### src/rtl/mult_div_unit.sv
// Iterative radix-2 multiply/divide unit producing HI/LO for the mfhi/mflo path.
// Optional macro MDU_EARLY_EXIT_EN: multiplies stop once the remaining multiplier bits are zero.
module mult_div_unit #(
  parameter int WIDTH = 32,
  parameter int CNT_W = $clog2(WIDTH + 1)
) (
  input  logic             clk,
  input  logic             reset,
  input  logic             start,
  input  logic [1:0]       op,
  input  logic [WIDTH-1:0] a,
  input  logic [WIDTH-1:0] b,
  output logic             busy,
  output logic             done,
  output logic             div_zero,
  output logic [WIDTH-1:0] hi,
  output logic [WIDTH-1:0] lo
);

  typedef enum logic [1:0] {S_IDLE, S_LOAD, S_ITER, S_FIX} state_t;

  state_t             state_q, state_d;
  logic [1:0]         op_q, op_d;
  logic [WIDTH-1:0]   a_q, a_d, b_q, b_d;
  logic               neg_a_q, neg_a_d, neg_b_q, neg_b_d;
  logic [WIDTH-1:0]   mag_q, mag_d;
  logic [WIDTH-1:0]   mplier_q, mplier_d;
  logic [2*WIDTH-1:0] acc_q, acc_d;
  logic [CNT_W-1:0]   cnt_q, cnt_d;
  logic [WIDTH-1:0]   hi_q, hi_d, lo_q, lo_d;
  logic               done_q, done_d, dz_q, dz_d;

  logic               signed_op, a_sgn, b_sgn, iter_step;
  logic [WIDTH-1:0]   a_mag, b_mag;
  logic [WIDTH:0]     add_sum, shifted, trial;
  logic [2*WIDTH-1:0] prod_raw, prod_fix;
  logic [WIDTH-1:0]   quo_fix, rem_fix;

  assign signed_op = ~op_q[0];
  assign a_sgn     = signed_op & a_q[WIDTH-1];
  assign b_sgn     = signed_op & b_q[WIDTH-1];
  assign a_mag     = a_sgn ? (~a_q) + WIDTH'(1) : a_q;
  assign b_mag     = b_sgn ? (~b_q) + WIDTH'(1) : b_q;

  // Multiply: add into the upper half, then shift the whole accumulator right.
  assign add_sum = {1'b0, acc_q[2*WIDTH-1:WIDTH]} + (mplier_q[0] ? {1'b0, mag_q} : '0);
  // Divide: upper half is the partial remainder, lower half the dividend/quotient.
  assign shifted = acc_q[2*WIDTH-1:WIDTH-1];
  assign trial   = shifted - {1'b0, mag_q};

`ifdef MDU_EARLY_EXIT_EN
  assign prod_raw = acc_q >> cnt_q;
`else
  assign prod_raw = acc_q;
`endif

  assign prod_fix = (neg_a_q ^ neg_b_q) ? (~prod_raw) + (2*WIDTH)'(1) : prod_raw;
  assign quo_fix  = (neg_a_q ^ neg_b_q) ? (~acc_q[WIDTH-1:0]) + WIDTH'(1) : acc_q[WIDTH-1:0];
  assign rem_fix  = neg_a_q ? (~acc_q[2*WIDTH-1:WIDTH]) + WIDTH'(1) : acc_q[2*WIDTH-1:WIDTH];

  always_comb begin
    state_d   = state_q;
    op_d      = op_q;
    a_d       = a_q;
    b_d       = b_q;
    neg_a_d   = neg_a_q;
    neg_b_d   = neg_b_q;
    mag_d     = mag_q;
    mplier_d  = mplier_q;
    acc_d     = acc_q;
    cnt_d     = cnt_q;
    hi_d      = hi_q;
    lo_d      = lo_q;
    done_d    = 1'b0;
    dz_d      = 1'b0;
    iter_step = 1'b0;

    case (state_q)
      S_IDLE: begin
        if (start) begin
          op_d    = op;
          a_d     = a;
          b_d     = b;
          state_d = S_LOAD;
        end
      end
      S_LOAD: begin
        if (op_q[1] && (b_q == '0)) begin
          done_d  = 1'b1;
          dz_d    = 1'b1;
          state_d = S_IDLE;
        end else begin
          neg_a_d = a_sgn;
          neg_b_d = b_sgn;
          cnt_d   = CNT_W'(WIDTH);
          if (op_q[1]) begin
            acc_d = {{WIDTH{1'b0}}, a_mag};
            mag_d = b_mag;
          end else begin
            acc_d    = '0;
            mag_d    = a_mag;
            mplier_d = b_mag;
          end
          state_d = S_ITER;
        end
      end
      S_ITER: begin
`ifdef MDU_EARLY_EXIT_EN
        // Multiplies exit on the edge after the multiplier is exhausted; FIX realigns.
        if (!op_q[1] && (mplier_q == '0) && (cnt_q != CNT_W'(WIDTH))) begin
          state_d = S_FIX;
        end else begin
          iter_step = 1'b1;
          if (op_q[1] && (cnt_q == CNT_W'(1))) state_d = S_FIX;
        end
`else
        iter_step = 1'b1;
        if (cnt_q == CNT_W'(1)) state_d = S_FIX;
`endif
      end
      S_FIX: begin
        if (op_q[1]) begin
          hi_d = rem_fix;
          lo_d = quo_fix;
        end else begin
          {hi_d, lo_d} = prod_fix;
        end
        done_d  = 1'b1;
        state_d = S_IDLE;
      end
      default: state_d = S_IDLE;
    endcase

    if (iter_step) begin
      cnt_d = cnt_q - CNT_W'(1);
      if (op_q[1]) begin
        if (!trial[WIDTH]) acc_d = {trial[WIDTH-1:0], acc_q[WIDTH-2:0], 1'b1};
        else               acc_d = {shifted[WIDTH-1:0], acc_q[WIDTH-2:0], 1'b0};
      end else begin
        acc_d    = {add_sum, acc_q[WIDTH-1:1]};
        mplier_d = mplier_q >> 1;
      end
    end
  end

  always_ff @(posedge clk) begin
    if (reset) begin
      state_q  <= S_IDLE;
      op_q     <= '0;
      a_q      <= '0;
      b_q      <= '0;
      neg_a_q  <= 1'b0;
      neg_b_q  <= 1'b0;
      mag_q    <= '0;
      mplier_q <= '0;
      acc_q    <= '0;
      cnt_q    <= '0;
      hi_q     <= '0;
      lo_q     <= '0;
      done_q   <= 1'b0;
      dz_q     <= 1'b0;
    end else begin
      state_q  <= state_d;
      op_q     <= op_d;
      a_q      <= a_d;
      b_q      <= b_d;
      neg_a_q  <= neg_a_d;
      neg_b_q  <= neg_b_d;
      mag_q    <= mag_d;
      mplier_q <= mplier_d;
      acc_q    <= acc_d;
      cnt_q    <= cnt_d;
      hi_q     <= hi_d;
      lo_q     <= lo_d;
      done_q   <= done_d;
      dz_q     <= dz_d;
    end
  end

  assign busy     = (state_q != S_IDLE);
  assign done     = done_q;
  assign div_zero = dz_q;
  assign hi       = hi_q;
  assign lo       = lo_q;

endmodule

### config.mk
export PLATFORM = ihp-sg13g2
export DESIGN_NAME = mult_div_unit
export DESIGN_NICKNAME = d
export VERILOG_FILES = /design/src/rtl/mult_div_unit.sv
export SDC_FILE = /design/constraint.sdc
export NUM_CORES = 1
export LEC_CHECK = 0
export BUFFER_PORTS_ARGS = -buffer_cell sg13g2_buf_2
export CAP_MARGIN = 5
export CORE_MARGIN = 30
export CORE_UTILIZATION = 45
export DETAILED_ROUTE_END_ITERATION = 7
export GPL_ROUTABILITY_DRIVEN = 1
export HOLD_SLACK_MARGIN = 0.02
export SKIP_LAST_GASP = 1
export SYNTH_ARGS = -nofsm -noshare
export SYNTH_HDL_FRONTEND = slang
export SYNTH_SLANG_ARGS = --single-unit
### constraint.sdc
create_clock -name clk -period 4.2 [get_ports clk]
set_input_delay 0.42 -clock clk [delete_from_list [all_inputs] [get_ports clk]]
set_output_delay 0.42 -clock clk [all_outputs]
set_load 0.01 [all_outputs]
==> out/metrics.csv, run 1 <==
metric,value,unit
fp.dieH,347,um
worstReg2RegEnd,acc_q[46],
gp_congestion,0.528,
power.leakage,2660,nW
nWellTaps,0,
fin_crit_sh,83.5,%
io_buffer_count,135,
combPwrFrac,14.7,%
synth-simple-area-share,27.0,%
start_util,45.6,%
grt_max_degree,9,
grtUsageTotal,9.63,%
slowest_stage,a221oi_1,
cts_buffers,43,
fp.dieArea,121000,sq um
root_buffer,buf_16,
syn_to_final_growth,11.5,%
fin_skew,0.00777,ns
cts_setup_buffers,0,
peakVddDrop,5.60,mV
worst-slew-pin-transition,0.693,ns
gr-total-overflow,0,
fmax,285,MHz
synth_xor_area_share,7.89,%
crit_top_cell,a221oi_1,
drtIter0Drc,1468,
p_per_area,176,nW/um^2
cp_slowest_stage_delay,0.37,ns
std_cell_rows,75,
r2r-start,acc_q[33],
num_antenna_cells,0,
dr.pass1.iters,5,
rsz0062_at_grt,no,
ctsResizeCount,0,
crit_type,reg2reg,
min_path_cells,2,
layout_min_cycle_time,3.51,ns
crit_path_start_kind,flop,
grt_pass1_wl,138000,um
finalSetupViolations,0,
wl_metal2,45500,um
ys_seq_area_share,35.6,%
p_switching,1.63,mW
synth_mux_area_share,0.391,%
required,4.35,ns
hold_path_class,reg2reg,
hold_violations,0,
arrival,3.66,ns
place_area,39200,sq um
htreeDepth,3,
syn-cell-area,37100,sq um
p_sw_share,22.3,%
post-dp-hpwl,75000,um
cts_tree,built,
fin_nets,3283,
ant_nets,0,
syn_inst,2847,
wl_metal3,40300,um
avgSynthCellArea,13.0,sq um
metal4_length,5620,um
critical_path.max_fanout,8,
wl_per_cell,28.4,um
ys_ff_latch,270,
antenna_found_initial,0,
fin_tns_setup,0,ns
path_cells,"buf_1, inv_1, a221oi_1, nor2_1, nor3_2, a21o_1, a221oi_1, a221oi_1, a21oi_1, a221oi_1, or4_1, nand3_1, buf_2, a221oi_1, or4_1",
rrSetupSlack,0.69,ns
hold_buffers,0,
clkSlewWorstSetupHoldPaths,0.03,ns
grt_pass1_vias,19965,
synth.distinct_cells,37,
relSlewSlack,72.4,%
wirelength,91500,um
die_w,347,um
seq_power_share,50.6,%
synthFlopType,dfrbpq_1,
clk_latency,0.27,ns
reg2regPathDepth,15,
numClockSinks,270,
clockPowerShare,34.6,%
p_int,5.67,mW
endpoint_kind,flop,
holdPathEnd,hi[26],
fin_area,41400,sq um
clockBufferDepth,3,
ioPinCount,136,
synth-compound-area-share,19.2,%
maxCapViolCount,0,
post_drt_via_cell_ratio,6.42,
drive_gt1_share,6.71,%
hp-start,hi[26],
vias,20663,
drc,0,
slew_violations,0,
drv_fanout,0,
yosysWarnings,1,
hold_ws,0.280,ns
status,"complete, no violations",
core-area,81400,sq um
synth_comb_area_leader,simple AND/OR/NAND/NOR gates,
==> critical path: cells and delay by family, from the launching register on <==
family,cells,cell delay [ns]
flops,1,0.24
buf+inv,3,0.50
compound gates,7,1.64
simple gates,5,1.00
==> state kept, by name, indices dropped and copies added (netlist names) <==
signal	cells
acc_q	64
mag_q	32
neg_b_q	1
mplier_q	32
state_q	2
cnt_q	6
hi	32
b_q	32
done	1
lo	32
div_zero	1
a_q	32
op_q	2
neg_a_q	1
==> cells in the mapped netlist (55+ instances only) <==
| master | n | share of area, % |
|---|---|---|
| nand2_1 | 430 | 8.4 |
| buf_1 | 275 | 5.4 |
| a21oi_1 | 320 | 7.8 |
| xnor2_1 | 143 | 5.6 |
| nand3_1 | 91 | 2.2 |
| a221oi_1 | 55 | 2.1 |
| dfrbpq_1 | 270 | 36 |
| nand4_1 | 62 | 1.8 |
| xor2_1 | 59 | 2.3 |
| nor3_1 | 94 | 2.3 |
| o21ai_1 | 268 | 6.5 |
| inv_1 | 88 | 1.3 |
| nor2_1 | 268 | 5.2 |
==> stage by stage <==
stage	setup slack, ns	total power [mW]	std cells	util, %
after floorplan	1.75	4.53	3116	-
after CTS	0.675	7.31	3219	50.9
after detailed placement	0.704	4.78	3169	48.2
after global routing	0.346	7.55	3219	50.9
after global placement	0.786	4.76	3169	48.2
final	0.694	7.31	3219	50.9
==> cells by family (layout without fill, tap and decap cells) <==
| family | Yosys count | count (layout) |
|---|---|---|
| DFF | 270 | 270 |
| AOI/OAI and AO/OA | 728 | 728 |
| muxes | 8 | 8 |
| xor gates and xnor gates | 202 | 202 |
| and+or+nand+nor | 1182 | 1182 |
| other | 1 | 270 |
| buffers and inverters | 456 | 559 |
==> metal layers <==
metal / vias up / track usage (%) / part of all wire (%)
Metal1: 10274 / - / -
Metal2: 9575 / 23.8 / 50
Metal3: 808 / 15.2 / 44
Metal4: 6 / 0.362 / 6.1
Metal5: - / 0 / 0.088
==> layout make-up <==
class,instances,area [sq um]
sequential,270,13200
timing repair buffer,421,3310
clock inverter,1,7.26
inverter,88,479
fill,4916,39900
clock buffer,49,2220
tie,270,1960
multi-input combinational,2120,20200
==> worst max path at each step <==
stage	startpoint	to	slack, ns	cells after the start
3_5_place_dp	acc_q[33]	acc_q[46]	0.70	15
4_1_cts	acc_q[33]	acc_q[46]	0.68	15
6_report	acc_q[33]	acc_q[46]	0.69	15
3_3_place_gp	acc_q[33]	acc_q[46]	0.79	15
5_1_grt	acc_q[33]	acc_q[46]	0.35	15
2_1_floorplan	b_q[0]	acc_q[55]	1.75	22
==> power groups by stage <==
stage / registers, mW / logic (mW) / clock network (mW)
2_1_floorplan: 3.68 / 0.855 / 0
3_3_place_gp: 3.72 / 1.03 / 0
3_5_place_dp: 3.73 / 1.05 / 0
4_1_cts: 3.70 / 1.06 / 2.55
5_1_grt: 3.71 / 1.19 / 2.66
6_report: 3.70 / 1.08 / 2.53
==> cells in the final DEF (no fill, tap or decap), types with 23 or more instances in the layout <==
master    Yosys  final
nor4_1       26     26
nand2b_1     47     47
nand3_1      91     91
buf_1       275    282
xnor2_1     143    143
dfrbpq_1    270    270
a21o_1       27     27
nor2b_1      23     23
xor2_1       59     59
tiehi         1    270
nand4_1      62     62
a221oi_1     55     55
nor2_1      268    268
a21oi_1     320    320
buf_2        46    138
nor3_1       94     94
and2_1       40     40
or2_1        24     24
o21ai_1     268    268
buf_16        0     49
inv_1        88     88
a22oi_1      53     53
nand2_1     430    430
Note: power is estimated with default switching activity, not from simulation.
==> run 2: changes to the inputs <==
Settings changed: PLACE_DENSITY from default to 0.65.
Clock period 4.2 ns to 2.9 ns, I/O delays scaled along.
==> out/metrics.csv, run 2 (synthesized netlist as in run 1, its figures left out) <==
metric,value,unit
status,"complete, no violations",
drv_fanout,0,
std_cell_rows,75,
dr.pass1.iters,6,
rrSetupSlack,0.07,ns
core-area,81400,sq um
gr-total-overflow,0,
die_w,347,um
cts_buffers,43,
critical_path.max_fanout,8,
clk_latency,0.29,ns
fp.dieArea,121000,sq um
p_per_area,254,nW/um^2
root_buffer,buf_16,
pre_cts_ws,-0.0212,ns
slew_violations,0,
largest_reg_flops,64,
fin_area,42600,sq um
power.leakage,2620,nW
p_sw_share,22.6,%
cts_tree,built,
arrival,2.96,ns
mostFrequentLayoutCells,"430 x nand2_1, 350 x buf_1, 319 x a21oi_1, 270 x tiehi",
utilization,52.4,%
drtIter0Drc,1778,
grt_pass1_wl,141000,um
crit_type,reg2reg,
peakVddDrop,6.76,mV
grt_pass1_vias,20191,
crit_path_start_kind,flop,
fin_nets,3393,
clockBufferDepth,3,
post-dp-hpwl,77300,um
vias,21052,
fin_crit_sh,97.7,%
fin_skew,0.0205,ns
nFillCells,4788,
worst-slew-pin-transition,0.720,ns
endpoint_kind,flop,
grtUsageTotal,9.88,%
syn_to_final_growth,14.7,%
maxCapViolCount,0,
layout_min_cycle_time,2.83,ns
worst_slack,0.0657,ns
ant_nets,0,
p_switching,2.45,mW
p_int,8.38,mW
wirelength,94300,um
clkSlewWorstSetupHoldPaths,0.03,ns
grt_max_degree,9,
reg2regPathDepth,20,
r2r-start,acc_q[45],
htreeDepth,3,
numClockSinks,270,
antenna_found_initial,0,
min_path_cells,3,
place_area,40100,sq um
drive_gt1_share,8.20,%
drc,0,
top_register,acc_q,
combPwrFrac,16.6,%
post_drt_via_cell_ratio,6.32,
required,3.03,ns
num_antenna_cells,0,
start_util,45.6,%
fmax,353,MHz
final_common_cell,nand2_1,
io_buffer_count,135,
nWellTaps,0,
hold_violations,0,
worstReg2RegEnd,acc_q[36],
relSlewSlack,71.3,%
holdPathEnd,a_q[18],
hold_path_class,in2reg,
finalSetupViolations,0,
gp_congestion,0.537,
seq_power_share,49.5,%
wl_per_cell,28.3,um
clockPowerShare,33.9,%
fp.dieH,347,um
hp-start,a[18],
ioPinCount,136,
-- run 2: cell types whose count changed in the layout (fill, tap and decap cells not counted), moves of 2 or more --
| cell | delta |
|---|---|
| buf_1 | +68 |
| buf_2 | +21 |
| buf_4 | +7 |
| buf_8 | +13 |
| dfrbpq_1 | -7 |
| dfrbpq_2 | +7 |
| nor2b_1 | -4 |
| nor2b_2 | +4 |
| nor4_1 | -2 |
| nor4_2 | +2 |
-- run 2: worst max path at each step --
| stage | from | endpoint | slack [ns] | depth (start not counted) |
|---|---|---|---|---|
| floorplan | b_q[0] | acc_q[55] | 0.45 | 22 |
| global placement | acc_q[1] | hi[11] | 0.07 | 13 |
| detailed placement | acc_q[1] | hi[9] | -0.02 | 12 |
| CTS | acc_q[45] | acc_q[33] | 0.02 | 20 |
| global route | acc_q[45] | acc_q[62] | -0.05 | 20 |
| finish | acc_q[45] | acc_q[36] | 0.07 | 20 |
-- run 2: per-stage QoR --
stage / total power, mW / hold WS [ns] / TNS, ns / std cells
after floorplan: 6.56 / 0.277 / 0 / 3116
after global placement: 7.06 / 0.270 / 0 / 3254
after detailed placement: 7.10 / 0.275 / -0.0809 / 3256
after CTS: 10.8 / 0.132 / 0 / 3309
after global routing: 11.2 / 0.125 / -0.531 / 3329
final: 10.8 / 0.190 / 0 / 3329
-- run 2: critical path: stages, from the launching register on --
cell      delay, ns
dfrbpq_1       0.21
xor2_1         0.12
nor4_2         0.16
a221oi_1       0.15
buf_2          0.13
o21ai_1        0.14
and2_1         0.14
a22oi_1        0.09
a221oi_1       0.18
buf_2          0.13
buf_4          0.11
o21ai_1        0.07
a221oi_1       0.09
buf_2          0.13
or4_1          0.12
nand3_1        0.15
buf_1          0.12
buf_1          0.08
buf_2          0.13
nand4_1        0.07
nand4_1        0.15
-- run 2: timing repair --
item / in CTS / in global routing
resized for setup: 0 / 27
gates cloned: 0 / 0
setup buffers: 3 / 20
pin swaps: 2 / 27
endpoints found under the setup margin: 16 / 100
hold buffers: 0 / 0
-- run 2: cell type report --
type,count,area (sq um),area share (%)
Multi-Input combinational cell,2120,20300,47.5
Sequential cell,270,13200,31.1
Timing Repair Buffer,531,4450,10.4
Clock buffer,49,2220,5.21
Tie cell,270,1960,4.60
Inverter,88,479,1.12
Clock inverter,1,7.26,0.0170
-- run 2: power by group through the flow --
| stage | Combinational (mW) | Sequential (mW) | Clock [mW] |
|---|---|---|---|
| after floorplan | 1.24 | 5.33 | 0 |
| after global placement | 1.67 | 5.39 | 0 |
| after detailed placement | 1.70 | 5.39 | 0 |
| after CTS | 1.72 | 5.35 | 3.70 |
| after global routing | 1.95 | 5.37 | 3.85 |
| final | 1.80 | 5.36 | 3.68 |
-- run 2: layer usage --
metal   GRT usage (%)  share of wire (%)  routed length [um]
Metal2           24.3                 49               46000
Metal3           15.7                 44               41400
Metal4          0.372                7.2                6830
Metal5              0               0.10                  94
==> run 3: changes to the inputs <==
Settings changed: CORE_UTILIZATION 45 to 56, PLACE_DENSITY 0.65 to 0.79.
==> out/metrics.csv, run 3 (synthesized netlist as in run 1, its figures left out) <==
metric,value,unit
status,"complete, no violations",
drive_gt1_share,8.16,%
relSlewSlack,80.2,%
slew_violations,0,
worst-slew-pin-transition,0.495,ns
dr.pass1.iters,5,
cts_tree,built,
crit_family,compound AO/OA/AOI/OAI gates,
wirelength,92000,um
die_w,318,um
clockBufferDepth,3,
nFillCells,3483,
path_cells,"nor2b_2, nor4_2, a221oi_1, nand2_1, a21o_1, a221oi_1, buf_2, a221oi_1, buf_2, buf_2, o21ai_1, a221oi_1, buf_2, nor4_2, buf_2, nor3_2, buf_8, buf_8, o21ai_1, nand4_1",
gp_congestion,0.532,
io_buffer_count,135,
nWellTaps,0,
path_buf_inv,7,
p_switching,2.36,mW
grt_pass1_wl,140000,um
clkSlewWorstSetupHoldPaths,0.03,ns
root_buffer,buf_8,
hold_violations,0,
p_per_area,248,nW/um^2
final_common_cell,nand2_1,
cp_slowest_stage_delay,0.22,ns
crit_type,reg2reg,
grtUsageTotal,11.5,%
ant_nets,0,
pre_cts_ws,0.0323,ns
grt_max_degree,9,
hold_path_class,in2reg,
p_int,8.15,mW
rsz0062_at_grt,yes,
critical_path.max_fanout,6,
slowest_stage,a221oi_1,
post_drt_via_cell_ratio,6.48,
utilization,64.0,%
combPwrFrac,16.8,%
antenna_found_initial,0,
layout_min_cycle_time,2.78,ns
core-area,66100,sq um
std_cell_rows,68,
gr-total-overflow,0,
arrival,2.92,ns
finalSetupViolations,0,
drv_fanout,0,
top_register,acc_q,
seq_power_share,51.0,%
fmax,359,MHz
clk_latency,0.32,ns
cts_buffers,43,
vias,21524,
hold_buffers,0,
peakVddDrop,7.50,mV
endpoint_kind,flop,
fin_nets,3385,
power.leakage,1700,nW
crit_top_cell,buf_2,
drc,0,
start_util,56.2,%
drtIter0Drc,1790,
numClockSinks,270,
clockPowerShare,32.2,%
fp.dieArea,101000,sq um
maxCapViolCount,0,
largest_reg_flops,64,
post-dp-hpwl,74600,um
mostFrequentLayoutCells,"430 x nand2_1, 343 x buf_1, 318 x a21oi_1, 270 x tiehi, 268 x o21ai_1",
p_sw_share,22.5,%
worst_slack,0.116,ns
wl_per_cell,27.7,um
num_antenna_cells,0,
fin_skew,0.0189,ns
ioPinCount,136,
crit_path_start_kind,flop,
fin_crit_sh,96.0,%
grt_pass1_vias,20426,
syn_to_final_growth,13.9,%
fp.dieH,318,um
htreeDepth,3,
required,3.04,ns
==> run 3: area by class of cell <==
| cell class | instances | area [sq um] | share of cell area, % |
|---|---|---|---|
| Clock buffer | 49 | 2030 | 4.79 |
| Clock inverter | 1 | 7.26 | 0.0171 |
| Inverter | 88 | 479 | 1.13 |
| Multi-Input combinational cell | 2120 | 20300 | 47.9 |
| Sequential cell | 270 | 13200 | 31.3 |
| Tie cell | 270 | 1960 | 4.63 |
| Timing Repair Buffer | 523 | 4340 | 10.2 |
==> run 3: what timing repair did <==
action                     CTS  global route
setup buffers                1            30
setup endpoints to repair    1            90
pin swaps                    1            21
gates resized for setup      0            23
==> run 3: path summary, 6_finish.rpt <==
kind                                 from   endpoint  slack, ns  cells past startpoint
worst max-delay path            acc_q[37]  acc_q[39]       0.12                     20
worst min-delay path                a[11]    a_q[11]       0.15                      3
worst max register to register  acc_q[37]  acc_q[39]       0.12                     20
worst min register to register     hi[15]     hi[15]       0.28                      2
==> run 3: stage by stage <==
stage / hold WS [ns] / total power [mW] / instances / instance area (sq um) / TNS (ns)
floorplan: 0.277 / 6.56 / 3116 / 39100 / 0
global placement: 0.274 / 6.98 / 3240 / 39900 / 0
detailed placement: 0.276 / 7.02 / 3240 / 39900 / 0
CTS: 0.103 / 10.4 / 3291 / 42000 / 0
global route: 0.116 / 10.8 / 3321 / 42300 / -0.164
finish: 0.148 / 10.5 / 3321 / 42300 / 0
==> run 3: power by group through the flow <==
stage	sequential, mW	combinational (mW)	clock (mW)
3_5_place_dp	5.40	1.62	0
6_report	5.36	1.76	3.39
5_1_grt	5.37	1.91	3.53
2_1_floorplan	5.33	1.24	0
4_1_cts	5.36	1.64	3.39
3_3_place_gp	5.39	1.58	0
==> run 3: per-layer routing <==
layer	routed length [um]	global-route usage, %	up-vias
Metal1	-	-	10478
Metal3	38800	17.3	1200
Metal2	44300	28.6	9815
Metal5	224	0	-
Metal4	8700	1.21	31
==> run 3: tightest hold or removal path, cell delays in order <==
cell and delay (ns):
buf_2 0.06, nand2_1 0.03, a21oi_1 0.05
